## config.mk

```make
export PLATFORM = ihp-sg13g2
export DESIGN_NAME = seq_divider
export DESIGN_NICKNAME = d
export VERILOG_FILES = /design/src/rtl/seq_divider.sv
export SDC_FILE = /design/constraint.sdc
export NUM_CORES = 1
export LEC_CHECK = 0
export BUFFER_PORTS_ARGS = -buffer_cell sg13g2_buf_2
export CELL_PAD_IN_SITES_DETAIL_PLACEMENT = 0
export CELL_PAD_IN_SITES_GLOBAL_PLACEMENT = 1
export CORE_ASPECT_RATIO = 2
export CORE_MARGIN = 35
export CORE_UTILIZATION = 47
export DETAILED_ROUTE_END_ITERATION = 16
export HOLD_SLACK_MARGIN = 0.02
export PLACE_DENSITY_LB_ADDON = 0.12
export SLEW_MARGIN = 20
export SYNTH_ARGS = -nofsm -noshare
export SYNTH_HDL_FRONTEND = slang
export SYNTH_SLANG_ARGS = --single-unit
```

## constraint.sdc

```tcl
create_clock -name clk -period 2.8 [get_ports clk]
set_input_delay 0 -clock clk [delete_from_list [all_inputs] [get_ports clk]]
set_output_delay 0 -clock clk [all_outputs]
set_load 0.03 [all_outputs]
```

## src/rtl/seq_divider.sv

```systemverilog
// -----------------------------------------------------------------------------
// seq_divider
//   Multi-cycle restoring divider (one quotient bit per clock) with optional
//   two's-complement operation, divide-by-zero detection and, when the macro
//   SEQ_DIVIDER_EARLY_OUT_EN is defined, an early-out path for |A| < |B|.
//
// Parameters
//   WIDTH      operand/result width (4..64)
//
// Ports
//   clk        clock, all state updates on the rising edge
//   reset      synchronous active-high reset, priority over everything
//   start      request pulse, only sampled while busy = 0
//   signed_op  1 = signed divide, 0 = unsigned divide (latched with start)
//   srcA       dividend (latched with start)
//   srcB       divisor  (latched with start)
//   busy       high from the accepting edge until the edge that raises done
//   done       one-cycle pulse marking valid results
//   divZero    set when the accepted divisor was zero
//   hi         remainder (sign of the dividend)
//   lo         quotient (truncated toward zero)
//
// Configuration
//   SEQ_DIVIDER_EARLY_OUT_EN  when defined, |A| < |B| skips the iteration.
// -----------------------------------------------------------------------------
module seq_divider #(
  parameter int WIDTH = 32
) (
  input  logic             clk,
  input  logic             reset,
  input  logic             start,
  input  logic             signed_op,
  input  logic [WIDTH-1:0] srcA,
  input  logic [WIDTH-1:0] srcB,
  output logic             busy,
  output logic             done,
  output logic             divZero,
  output logic [WIDTH-1:0] hi,
  output logic [WIDTH-1:0] lo
);

  localparam int CNT_W = $clog2(WIDTH + 1);
  localparam logic [CNT_W-1:0] CNT_ONE  = CNT_W'(1);
  localparam logic [CNT_W-1:0] CNT_LAST = CNT_W'(WIDTH - 1);

  typedef enum logic [1:0] {
    ST_IDLE = 2'd0,
    ST_RUN  = 2'd1,
    ST_FIN  = 2'd2
  } state_t;

  state_t             state_q, state_d;
  logic               busy_q, busy_d;
  logic               done_q, done_d;
  logic               div_zero_q, div_zero_d;
  logic [WIDTH-1:0]   hi_q, hi_d;
  logic [WIDTH-1:0]   lo_q, lo_d;
  logic [WIDTH:0]     rem_q, rem_d;     // partial remainder, one guard bit
  logic [WIDTH-1:0]   quot_q, quot_d;
  logic [WIDTH-1:0]   dvd_q, dvd_d;     // dividend magnitude, shifted out MSB-first
  logic [WIDTH-1:0]   dvs_q, dvs_d;     // divisor magnitude
  logic [CNT_W-1:0]   cnt_q, cnt_d;
  logic               qneg_q, qneg_d;
  logic               rneg_q, rneg_d;
  logic               bz_q, bz_d;       // accepted divisor was zero

  logic               a_neg_s, b_neg_s;
  logic [WIDTH-1:0]   mag_a_s, mag_b_s;
  logic [WIDTH+1:0]   shifted_s;
  logic [WIDTH:0]     diff_s;
  logic               ge_s;

  // Operand magnitudes and one restoring step of the datapath
  always_comb begin
    a_neg_s   = signed_op & srcA[WIDTH-1];
    b_neg_s   = signed_op & srcB[WIDTH-1];
    mag_a_s   = a_neg_s ? (~srcA + {{(WIDTH-1){1'b0}}, 1'b1}) : srcA;
    mag_b_s   = b_neg_s ? (~srcB + {{(WIDTH-1){1'b0}}, 1'b1}) : srcB;
    shifted_s = {rem_q, dvd_q[WIDTH-1]};
    ge_s      = (shifted_s >= {2'b00, dvs_q});
    diff_s    = shifted_s[WIDTH:0] - {1'b0, dvs_q};
  end

  // Next-state and datapath control
  always_comb begin
    state_d    = state_q;
    busy_d     = busy_q;
    done_d     = 1'b0;
    div_zero_d = div_zero_q;
    hi_d       = hi_q;
    lo_d       = lo_q;
    rem_d      = rem_q;
    quot_d     = quot_q;
    dvd_d      = dvd_q;
    dvs_d      = dvs_q;
    cnt_d      = cnt_q;
    qneg_d     = qneg_q;
    rneg_d     = rneg_q;
    bz_d       = bz_q;

    case (state_q)
      ST_IDLE: begin
        if (start) begin
          dvd_d      = mag_a_s;
          dvs_d      = mag_b_s;
          rem_d      = {(WIDTH+1){1'b0}};
          quot_d     = {WIDTH{1'b0}};
          cnt_d      = {CNT_W{1'b0}};
          qneg_d     = a_neg_s ^ b_neg_s;
          rneg_d     = a_neg_s;
          div_zero_d = 1'b0;
          busy_d     = 1'b1;
          bz_d       = (srcB == {WIDTH{1'b0}});
          if (srcB == {WIDTH{1'b0}}) begin
            state_d = ST_FIN;
          end
`ifdef SEQ_DIVIDER_EARLY_OUT_EN
          else if (mag_a_s < mag_b_s) begin
            // Quotient is zero; the remainder is |A| and FIN restores its sign.
            rem_d   = {1'b0, mag_a_s};
            state_d = ST_FIN;
          end
`endif
          else begin
            state_d = ST_RUN;
          end
        end else begin
          state_d = ST_IDLE;
        end
      end

      ST_RUN: begin
        rem_d  = ge_s ? diff_s : shifted_s[WIDTH:0];
        quot_d = {quot_q[WIDTH-2:0], ge_s};
        dvd_d  = {dvd_q[WIDTH-2:0], 1'b0};
        cnt_d  = cnt_q + CNT_ONE;
        if (cnt_q == CNT_LAST) begin
          state_d = ST_FIN;
        end else begin
          state_d = ST_RUN;
        end
      end

      ST_FIN: begin
        done_d  = 1'b1;
        busy_d  = 1'b0;
        state_d = ST_IDLE;
        if (bz_q) begin
          // Divide by zero: flag it and leave the previous results in place.
          div_zero_d = 1'b1;
        end else begin
          lo_d = qneg_q ? (~quot_q + {{(WIDTH-1){1'b0}}, 1'b1}) : quot_q;
          hi_d = rneg_q ? (~rem_q[WIDTH-1:0] + {{(WIDTH-1){1'b0}}, 1'b1})
                        : rem_q[WIDTH-1:0];
        end
      end

      default: begin
        state_d = ST_IDLE;
        busy_d  = 1'b0;
      end
    endcase
  end

  // State and datapath registers with synchronous reset
  always_ff @(posedge clk) begin
    if (reset) begin
      state_q    <= ST_IDLE;
      busy_q     <= 1'b0;
      done_q     <= 1'b0;
      div_zero_q <= 1'b0;
      hi_q       <= {WIDTH{1'b0}};
      lo_q       <= {WIDTH{1'b0}};
      rem_q      <= {(WIDTH+1){1'b0}};
      quot_q     <= {WIDTH{1'b0}};
      dvd_q      <= {WIDTH{1'b0}};
      dvs_q      <= {WIDTH{1'b0}};
      cnt_q      <= {CNT_W{1'b0}};
      qneg_q     <= 1'b0;
      rneg_q     <= 1'b0;
      bz_q       <= 1'b0;
    end else begin
      state_q    <= state_d;
      busy_q     <= busy_d;
      done_q     <= done_d;
      div_zero_q <= div_zero_d;
      hi_q       <= hi_d;
      lo_q       <= lo_d;
      rem_q      <= rem_d;
      quot_q     <= quot_d;
      dvd_q      <= dvd_d;
      dvs_q      <= dvs_d;
      cnt_q      <= cnt_d;
      qneg_q     <= qneg_d;
      rneg_q     <= rneg_d;
      bz_q       <= bz_d;
    end
  end

  assign busy    = busy_q;
  assign done    = done_q;
  assign divZero = div_zero_q;
  assign hi      = hi_q;
  assign lo      = lo_q;

endmodule

```

* Yosys cells after proc, flatten, opt, wreduce, memory -nomap -nowiden
Cells that the tools add are included.
** Operators by class
- Add/subtract/negate cells :: 6
- Magnitude comparators :: 1
- Eq/ne operators :: 5
- Muxes and demuxes :: 23
- Bitwise gates (word level) :: 9
- Reduce and logical (&&, ||, !) cells :: 9
** Operators with widths (number)
- 32-bit two-way mux :: 6
- 32-bit by 1-bit adder with 32-bit output, second input constant :: 4
- 32-bit NOT :: 4
- 32-bit case mux with 2 select lines :: 2
- 33-bit two-way mux :: 2
- 33-bit case mux with 2 select lines :: 1
- 34-bit by 32-bit >= comparator with 1-bit output :: 1
- 33-bit by 32-bit subtractor with 33-bit output :: 1
- 32-bit logical NOT :: 1
- 6-bit case mux with 2 select lines :: 1
- 2-bit AND reduction :: 4
- 6-bit by 1-bit adder with 6-bit output, second input constant :: 1
- 6-bit by 5-bit equality test with 1-bit output, second input constant :: 1
- 2-bit two-way mux :: 3
- 6-bit two-way mux :: 1
- 1-bit two-way mux :: 4
- 2-bit != test, second input constant :: 2
- 1-bit case mux with 2 select lines :: 2
- 2-bit case mux with 2 select lines :: 1
- 2-bit nonzero test :: 2
- 3-bit AND reduction :: 1
- 1-bit AND :: 2
- 2-bit by 1-bit equality test with 1-bit output, second input constant :: 1
- 2-bit equality test, second input constant :: 1
- other kinds (3) :: 4
** Word-level totals
- Bits in registers :: 207
- Input port bits :: 68

* Depth between registers and ports, before layout
Gate-level depths: netlist of run 1.
- Word-level depth :: 5
- Mapped depth :: 17

* Worst setup path after synthesis of run 1
OpenSTA, ideal clock, no wires.
- Path type :: register to register
- From :: reg quot_q[0]
- To :: reg lo_q[31], in the netlist lo[31]
- Arrival :: 2163 ps
- Required time :: 2671 ps
- Setup slack :: 509 ps
- Cell stages (with the launch flop) :: 18
- Path buffers :: 4
- Cell sequence :: dfrbpq_1 buf_8 or4_1 buf_4 nor4_2 nand2_2 or3_1 nor4_2 nand3b_1 or3_1 buf_2 or3_1 or3_1 buf_4 or3_1 o21ai_1 xor2_1 a21oi_1
** Between the ends
- Cells in the longest elaborated chain, start to end :: 3
** RTL lines
- start: declaration :: line 59 : logic [WIDTH-1:0] quot_q, quot_d;
- start signal: assignment :: line 175 : quot_q <= {WIDTH{1'b0}};
- start signal: assignment :: line 190 : quot_q <= quot_d;
- 32-bit NOT :: line 152 : lo_d = qneg_q ? (~quot_q + {{(WIDTH-1){1'b0}}, 1'b1}) : quot_q;
- 32-bit by 1-bit adder with 32-bit output :: line 152
- 32-bit two-way mux :: line 152
- end signal: assignment :: line 173 : lo_q <= {WIDTH{1'b0}};
- end signal: assignment :: line 188 : lo_q <= lo_d;
- end: declaration :: line 57 : logic [WIDTH-1:0] lo_q, lo_d;
No other way between the ends.
A chain may end at the register's enable or synchronous reset.

* Worst setup path after layout of run 1
- From :: in srcB[0]
- To :: reg state_q[1]
** Between the ends
- Cells in the longest elaborated chain, start to end :: 4
** RTL lines
- start: declaration :: line 34 : input logic [WIDTH-1:0] srcB,
- 32-bit logical NOT :: line 114 : if (srcB == {WIDTH{1'b0}}) begin
- 2-bit two-way mux :: line 114
- 2-bit two-way mux :: line 103 : if (start) begin
- 2-bit case mux with 2 select lines :: line 101 : case (state_q)
- end signal: assignment :: line 183 : state_q <= state_d;
- end: declaration :: line 52 : state_t state_q, state_d;
No other way between the ends.

==> results of run 1 <==
[worst max-delay path, cell delays in order]
cell           delay [ns]
dlygate4sd3_1        0.36
buf_2                0.10
nor4_2               0.19
nand4_1              0.18
nor4_2               0.18
nand4_1              0.28
nor4_2               0.36
nand3_1              0.26
or3_1                0.23
nor4_2               0.13
nand2b_1             0.12
or2_1                0.17
nor3_2               0.10
a21oi_1              0.06
nor2_1               0.06
[placed cells by master (no fill, tap or decap), types with 4 or more instances in the layout]
master         count
nor2_1           274
dfrbpq_1         207
tiehi            207
nand2_1          151
xnor2_1          147
buf_2            139
o21ai_1          128
buf_1            114
a21oi_1           94
a22oi_1           83
nor3_1            81
inv_1             70
dlygate4sd3_1     47
nand2b_1          41
xor2_1            40
nor2b_1           39
buf_16            33
and2_1            18
or2_1             17
nand4_1           16
nor4_1            14
a21o_1            12
nand3_1           12
a221oi_1          11
or3_1             11
nor4_2             9
or4_1              8
nand3b_1           5
and3_1             4
[flip-flops by register name, summed over array words and instances, names as in the netlist, 2 cells and up]
register  count
dvs_q        32
state_q       2
lo           32
cnt_q         6
quot_q       32
dvd_q        32
hi           32
rem_q        33
[through the flow]
step                worst slack [ns]  instances  hold WS (ns)  total power [mW]  util, %
global placement               0.220       1958         0.205              6.93     53.2
floorplan                      0.509       1850         0.106              6.34        -
CTS                            0.114       2039        0.0212              9.63     57.8
detailed placement             0.213       1958         0.200              6.96     53.2
finish                         0.140       2040        0.0575              9.63     57.8
global route                  0.0449       2040        0.0414              10.0     57.8
[kinds of logic after synthesis]
family / after synthesis / share of synthesized area [%]
AND/OR/NAND/NOR: 704 / 25.2
AO/OA/AOI/OAI: 328 / 13.7
buffers and inverters: 216 / 6.37
flip-flops: 207 / 43.1
XOR/XNOR: 187 / 11.5
multiplexers: 1 / 0.0771
other: 1 / 0.0308
[layout make-up]
| cell class | count | area, sq um | area share (%) |
|---|---|---|---|
| clock buffer | 33 | 1500 | 5.29 |
| timing repair buffer | 303 | 2910 | 10.3 |
| multi-input combinational | 1220 | 11900 | 42.0 |
| inverter | 69 | 376 | 1.33 |
| clock inverter | 1 | 5.44 | 0.0192 |
| sequential | 207 | 10100 | 35.8 |
| tie | 207 | 1500 | 5.31 |
[final timing paths]
| check | start | to | slack, ns | cells after the start |
|---|---|---|---|---|
| setup / recovery | srcB[0] | state_q[1] | 0.14 | 15 |
| hold / removal | srcA[10] | dvd_q[10] | 0.06 | 4 |
| setup reg to reg | quot_q[0] | lo[30] | 0.32 | 13 |
| hold reg to reg | lo[0] | lo[0] | 0.30 | 2 |
[power by group through the flow]
stage	combinational, mW	sequential, mW	clock [mW]
finish	2.60	4.41	2.63
global route	2.86	4.43	2.76
CTS	2.58	4.41	2.64
detailed placement	2.52	4.44	0
global placement	2.49	4.44	0
floorplan	2.04	4.31	0
[per-layer routing]
layer | global-route usage (%) | wire, um
Metal2 | 21.6 | 30800
Metal3 | 10.5 | 20400
Metal4 | 0.146 | 1610
Metal5 | 0 | 6
[what timing repair did]
action                                  CTS  global route
setup buffers                             0             1
endpoints found under the setup margin    0             1
hold endpoints to repair                 47             0
hold buffers                             47             0
==> impl_metrics.yaml, run 1 <==
sta:
  fin_worst_skew_ns: 0.0105
  finalCriticalPeriod_ns: 2.66
  maxSlewViolCount: 0
  finalHoldViolCount: 0
  tns_ns: 0
  fmax_mhz: 376
  relSlewSlack_pct: 82.6
  rsz0062_at_grt: "false"
  setup_viol: 0
  worstMarginPinSlew_ns: 0.436
  finalCritPeriodShare_pct: 95.0
  drv_fanout: 0
logic_synthesis:
  synth_top_flop_cell: "dfrbpq_1"
  synth_warnings: 1
  synthTopCellsByArea: "dfrbpq_1 (43%), xnor2_1 (9.1%), nor2_1 (8.5%)"
  syn_area_sq_um: 23500
  syn_area_per_cell_sq_um: 14.3
  yosysTopAreaCell: "dfrbpq_1"
  synthTopCellsByCount: "nor2_1 (274), dfrbpq_1 (207), nand2_1 (151), xnor2_1 (147), buf_1 (136)"
  synth.top_cell.area_share_pct: 43.1
  synthCells: 1644
  synth.ff_latch_count: 207
  yosysSeqAreaShare_pct: 43.1
  yosysUniqueCellTypes: 33
  yosysMostFrequentCell: "nor2_1"
global_route:
  grt_util_all_layers_pct: 7.76
  grt_max_degree: 9
  grt_first_pass_wirelength_um: 79800
  antenna_found_initial: 0
  grt_pass1_vias: 11400
  gr-total-overflow: 0
die:
  taps: 0
  initial_utilization_pct: 48.1
  rows: 82
  ios: 135
  die_h_um: 386
  die_area_sq_um: 88200
  core-area_sq_um: 48900
  die_w_um: 228
clock_network:
  clock_sinks: 207
  clk_latency_ns: 0.26
  clk_pin_slew_ns: 0.02
  htreeDepth: 2
  ctsRootBufferMaster: "buf_16"
  numCtsBuffers: 31
  cts-resized-gates: 0
  clockBufferDepth: 3
  cts_tree: "done"
drt:
  vias: 11800
  post_drt_wl_per_cell_um: 25.9
  drc: 0
  drt_wl_total_um: 52800
  initialDrtViolationCount: 701
  ant_nets: 0
  dr.pass1.iters: 5
  vias_per_cell: 5.77
pwr:
  switchingPower_mw: 2.55
  p_per_area_nw_per_um2: 340
  clkPwrFrac_pct: 27.3
  p_sw_share_pct: 26.4
  seqPwrFrac_pct: 45.8
  ir_drop_mv: 20.9
  leakage_nw: 1410
  p_int_mw: 7.08
  comb_power_share_pct: 27.0
final_layout:
  stdcell_area_sq_um: 28300
  num-fill-cells: 2794
  area_delta_synth_final_pct: 20.3
  drive_above_1_share_pct: 9.12
  nNetsFinal: 2107
  antenna_cells: 0
place:
  port_buffers: 134
  place_area_sq_um: 26000
  hpwl_um: 42800
  place_congestion: 0.546
critical_path:
  cp_max_fo: 5
  cp.required_ns: 2.92
  worstSetupPathType: "input port to flip-flop"
  startpoint_type: "input port"
  critical_path.endpoint_type: "flip-flop"
  crit_arrival_ns: 2.78
hold_path:
  hold_class: "input port to flip-flop"
job:
  maxCapViolCount: 0
run_status:
  status: "complete, no violations"
Note: power is estimated with default switching activity, not from simulation.
==> run 2, diff against run 1 <==
==> config.mk (replaced) <==
export PLATFORM = ihp-sg13g2
export DESIGN_NAME = seq_divider
export DESIGN_NICKNAME = d
export VERILOG_FILES = /design/src/rtl/seq_divider.sv
export SDC_FILE = /design/constraint.sdc
export NUM_CORES = 1
export LEC_CHECK = 0
export BUFFER_PORTS_ARGS = -buffer_cell sg13g2_buf_2
export CORE_ASPECT_RATIO = 2
export CORE_MARGIN = 35
export CORE_UTILIZATION = 60
export DETAILED_ROUTE_END_ITERATION = 16
export HOLD_SLACK_MARGIN = 0.02
export PLACE_DENSITY_LB_ADDON = 0.12
export SLEW_MARGIN = 40
export SYNTH_ARGS = -nofsm -noshare
export SYNTH_HDL_FRONTEND = slang
export SYNTH_SLANG_ARGS = --single-unit
==> run 2 against run 1 <==
Effect of this change:
- clock power decreased by 7%
- first-iteration DRC count up 7.3%
- final area rose by 0.39%
- highest routed layer is now Metal4
==> impl_metrics.yaml, run 2 (synthesized netlist as in run 1, its figures left out) <==
critical_path:
  reg2reg_depth: 14
  cp_max_fo: 5
  startpoint_type: "input port"
  crit_arrival_ns: 2.72
  critical_path.endpoint_type: "flip-flop"
  worstSetupPathType: "input port to flip-flop"
  cp.required_ns: 2.96
die:
  die_w_um: 210
  rows: 73
  core-area_sq_um: 38500
  taps: 0
  die_area_sq_um: 73500
  initial_utilization_pct: 61.0
  ios: 135
  die_h_um: 350
global_route:
  grt_util_all_layers_pct: 9.16
  gr-total-overflow: 0
  antenna_found_initial: 0
  grt_pass1_vias: 11700
  grt_first_pass_wirelength_um: 80000
  grt_max_degree: 9
sta:
  setup_viol: 0
  maxSlewViolCount: 0
  setup_ws_ns: 0.247
  fin_worst_skew_ns: 0.00715
  fmax_mhz: 392
  finalCriticalPeriod_ns: 2.55
  tns_ns: 0
  finalCritPeriodShare_pct: 91.2
  relSlewSlack_pct: 73.7
  drv_fanout: 0
  worstMarginPinSlew_ns: 0.660
  rsz0062_at_grt: "false"
  hold_ws_ns: 0.0503
  finalHoldViolCount: 0
hold_path:
  hold_class: "input port to flip-flop"
  holdPathStages: 3
clock_network:
  htreeDepth: 2
  clockBufferDepth: 3
  cts_tree: "done"
  clk_latency_ns: 0.30
  clock_sinks: 207
  clk_pin_slew_ns: 0.03
  ctsRootBufferMaster: "buf_8"
  numCtsBuffers: 31
drt:
  initialDrtViolationCount: 752
  dr.pass1.iters: 5
  ant_nets: 0
  vias: 12300
  vias_per_cell: 5.99
  post_drt_wl_per_cell_um: 25.4
  drt_wl_total_um: 52300
  drc: 0
pwr:
  clkPwrFrac_pct: 26.1
  p_per_area_nw_per_um2: 330
  p_sw_share_pct: 26.4
  p_total_mw: 9.37
  leakage_nw: 784
  seqPwrFrac_pct: 47.1
  p_int_mw: 6.90
  switchingPower_mw: 2.48
  comb_power_share_pct: 26.8
  ir_drop_mv: 7.34
place:
  place_ws_ns: 0.290
  port_buffers: 134
  place_congestion: 0.538
  hpwl_um: 41000
  place_area_sq_um: 26000
final_layout:
  area_delta_synth_final_pct: 20.8
  final_cell_mix: "nor2_1 (274), dfrbpq_1 (207), tiehi (207)"
  drive_above_1_share_pct: 8.99
  antenna_cells: 0
  nNetsFinal: 2124
  largest_reg_flops: 33
  stdcell_area_sq_um: 28400
  final_common_cell: "nor2_1"
  top_register: "rem_q"
job:
  maxCapViolCount: 0
run_status:
  status: "complete, no violations"
==> run 2: cell types whose count changed in the layout (fill, tap and decap cells not counted) <==
cell           previous run  this run
buf_1                   114       119
buf_16                   33        28
buf_2                   139       140
buf_4                     2         1
buf_8                     1         5
dlygate4sd3_1            47        60
==> run 2: timing repair <==
item	in CTS	in global routing
resized for setup	0	0
hold buffers	60	0
endpoints found under the setup margin	0	4
setup buffers	0	1
endpoints found under the hold margin	61	0
==> run 2: metal layers <==
layer   routed length, um  vias up  GRT usage, %
Metal1                  -     6242             -
Metal2              30200     5657          26.4
Metal3              19200      421          11.7
Metal4               2870        0         0.165
Metal5                  0        -             0
==> run 2: metrics by stage <==
step / utilization, % / cells
finish: 73.7 / 2057
CTS: 73.7 / 2056
floorplan: - / 1850
global placement: 67.6 / 1962
global route: 73.7 / 2057
detailed placement: 67.6 / 1962
==> run 2: layout make-up <==
cell class | instances | area (sq um)
clock buffers | 33 | 1390
clock inverters | 1 | 5.44
fillers | 1862 | 10100
inverters | 69 | 376
multi-input cells | 1220 | 11900
flip-flops and latches | 207 | 10100
tie cells | 207 | 1500
repair buffers | 320 | 3130
==> run 2: power groups by stage <==
stage               Combinational, mW  Clock (mW)  Sequential (mW)
floorplan                        2.04           0             4.31
global placement                 2.35           0             4.44
detailed placement               2.41           0             4.44
CTS                              2.48        2.46             4.41
global route                     2.78        2.56             4.43
finish                           2.51        2.45             4.41
==> run 2: worst paths after layout <==
kind,start,to,slack [ns]
min,reset,dvd_q[13],0.05
min reg2reg,lo[0],lo[0],0.30
max reg2reg,rem_q[5],rem_q[11],0.31
max,srcA[0],dvd_q[31],0.25
==> run 2: worst max-delay path: stages <==
cell           delay, ns
dlygate4sd3_1       0.36
buf_2               0.10
or4_1               0.27
nor4_2              0.20
nand4_1             0.26
or3_1               0.26
nor4_1              0.24
nor2b_1             0.19
nand2b_1            0.09
or2_1               0.12
nor2_1              0.11
nand3_1             0.17
o21ai_1             0.14
a21oi_1             0.10
nor4_1              0.11
==> run 3, diff against run 2 <==
--- a/config.mk
+++ b/config.mk
@@ -5,12 +5,13 @@
 export SDC_FILE = /design/constraint.sdc
 export NUM_CORES = 1
 export LEC_CHECK = 0
+export ABC_AREA = 1
 export BUFFER_PORTS_ARGS = -buffer_cell sg13g2_buf_2
 export CORE_ASPECT_RATIO = 2
 export CORE_MARGIN = 35
 export CORE_UTILIZATION = 60
 export DETAILED_ROUTE_END_ITERATION = 16
-export HOLD_SLACK_MARGIN = 0.02
+export HOLD_SLACK_MARGIN = 0.12
 export PLACE_DENSITY_LB_ADDON = 0.12
 export SLEW_MARGIN = 40
 export SYNTH_ARGS = -nofsm -noshare
==> run 3 against run 2 <==
Effect of this change:
- the flow now finishes with violations (negative setup slack)
- synthesized cell count shrank 3.1%
- final area up 6.9%
- sequential share of layout area is 2.3 points lower
==> impl_metrics.yaml, run 3 <==
global_route:
  metal2_usage_pct: 24.6
  grt_first_pass_wirelength_um: 77800
  gr-total-overflow: 0
  top_usage_layer: "Metal2"
  grt_util_all_layers_pct: 8.99
  grt_max_degree: 9
  antenna_found_initial: 0
  grt_use_metal4_pct: 0.298
  grt_pass1_vias: 11900
  use_metal3_pct: 12.2
final_layout:
  antenna_cells: 0
  nNetsFinal: 2346
  largest_reg_flops: 33
  final_common_cell: "buf_1"
  stdcell_area_sq_um: 30400
  num-fill-cells: 1450
  area_delta_synth_final_pct: 33.0
  final_cell_mix: "buf_1 (293), a21oi_1 (215), tiehi (207)"
  top_register: "rem_q"
  drive_above_1_share_pct: 15.1
critical_path:
  crit_arrival_ns: 3.10
  crit_cells: 37
  cp_max_fo: 3
  startpoint_type: "input port"
  critPathSlowestCell: "or3_2"
  path_buf_inv: 13
  r2r-end: "lo[31]"
  worstSetupPathType: "input port to flip-flop"
  reg2reg_depth: 29
  cp_top_family: "simple AND/OR/NAND/NOR gates"
  cp-endpoint: "dvd_q[28]"
  startpoint: "srcA[0]"
  r2r_slack_ns: -0.12
  critical_path.endpoint_type: "flip-flop"
  regToRegStartpoint: "quot_q[2]"
  critical_path.max_stage_delay_ns: 0.20
  cp.required_ns: 2.97
sta:
  maxSlewViolCount: 0
  worstMarginPinSlew_ns: 0.529
  finalCritPeriodShare_pct: 104
  drv_fanout: 0
  setup_ws_ns: -0.123
  rsz0062_at_grt: "true"
  finalHoldViolCount: 0
  fmax_mhz: 342
  setup_viol: 44
  fin_worst_skew_ns: 0.00751
  tns_ns: -2.59
  finalCriticalPeriod_ns: 2.92
  relSlewSlack_pct: 78.9
drt:
  ant_nets: 0
  vias: 13000
  drt_wl_total_um: 53400
  post_drt_wl_per_cell_um: 23.4
  initialDrtViolationCount: 979
  dr_wl_metal4_um: 4050
  wl_metal3_um: 20300
  dr.pass1.iters: 5
  wl_metal2_um: 29000
  vias_per_cell: 5.72
  drc: 0
place:
  place_area_sq_um: 26000
  hpwl_um: 37000
  port_buffers: 134
  place_ws_ns: -0.0997
  place_congestion: 0.527
logic_synthesis:
  yosysUniqueCellTypes: 38
  synthTopCellsByCount: "a21oi_1 (227), nand2_1 (209), dfrbpq_1 (207), o21ai_1 (171), nor2_1 (164)"
  synthCells: 1593
  syn_area_sq_um: 22900
  synthTopCellsByArea: "dfrbpq_1 (44%), a21oi_1 (9.0%), o21ai_1 (6.8%)"
  yosysMostFrequentCell: "a21oi_1"
  synth_warnings: 1
  synth.top_cell.area_share_pct: 44.4
  synth.ff_latch_count: 207
  synth_top_flop_cell: "dfrbpq_1"
  yosysSeqAreaShare_pct: 44.4
  syn_area_per_cell_sq_um: 14.3
  yosysTopAreaCell: "dfrbpq_1"
die:
  initial_utilization_pct: 60.9
  rows: 72
  taps: 0
  die_w_um: 208
  die_area_sq_um: 72000
  die_h_um: 346
  ios: 135
  core-area_sq_um: 37500
clock_network:
  clk_pin_slew_ns: 0.03
  numCtsBuffers: 31
  htreeDepth: 2
  clockBufferDepth: 3
  ctsRootBufferMaster: "buf_8"
  clock_sinks: 207
  cts_tree: "done"
  clk_latency_ns: 0.31
run_status:
  status: "finished with violations"
  violations: "negative setup slack"
pwr:
  ir_drop_mv: 7.81
  p_per_area_nw_per_um2: 263
  leakage_nw: 676
  p_total_mw: 8.00
job:
  maxCapViolCount: 0
hold_path:
  hold_class: "input port to flip-flop"
run 3: per-stage QoR:
stage               std cells  utilization (%)  hold WS [ns]
floorplan                1799                -         0.103
global placement         2028             69.4         0.165
detailed placement       2028             69.4         0.172
CTS                      2224             78.7         0.120
global route             2279             81.0         0.145
finish                   2279             81.0         0.148
run 3: worst reg2reg max path, delay by kind of cell, from the launching register on:
family	cells	stage delay, ns
AND/OR/NAND/NOR	18	1.88
buffers and inverters	7	0.33
AO/OA/AOI/OAI	3	0.24
flip-flops	1	0.18
XOR/XNOR	1	0.16
run 3: repair_timing:
action,4_1_cts,5_1_grt
endpoints found under the setup margin,33,67
pin swaps,7,73
gates resized for setup,18,106
endpoints found under the hold margin,74,0
setup buffers,67,85
hold buffers,96,0
run 3: worst min path at each step:
| stage | start | to | slack (ns) | depth (start not counted) |
|---|---|---|---|---|
| 3_5_place_dp | reset | qneg_q | 0.17 | 2 |
| 4_1_cts | srcA[3] | dvd_q[4] | 0.12 | 6 |
| 6_report | srcA[4] | dvd_q[4] | 0.15 | 4 |
| 3_3_place_gp | reset | qneg_q | 0.17 | 2 |
| 5_1_grt | srcA[4] | dvd_q[4] | 0.14 | 4 |
| 2_1_floorplan | srcB[31] | dvs_q[31] | 0.10 | 2 |
run 3: final cells by class:
class                           count  area, sq um  area share, %
Multi-Input combinational cell   1163        11200           36.9
Sequential cell                   207        10200           33.4
Timing Repair Buffer              547         5360           17.6
Tie cell                          207         1500           4.94
Clock buffer                       33         1390           4.57
Inverter                          121          749           2.47
Clock inverter                      1         5.44         0.0179
run 3: power breakdown:
group          total (mW)  internal, mW  switching (mW)
combinational        1.33         0.601           0.728
clock                2.42          1.58           0.847
sequential           4.25          4.17          0.0768
run 3: logic make-up after synthesis:
logic type,Yosys count,synth area share [%]
xor+xnor,123,7.81
other cells,1,0.0318
buf+inv,222,7.70
flops,207,44.4
simple gates,555,20.0
compound gates,485,20.1
run 3: metal layers:
layer   up-vias  share of wire (%)
Metal4        6                7.6
Metal3      580                 38
Metal1     6645                  -
Metal5        -              0.019
Metal2     5806                 54
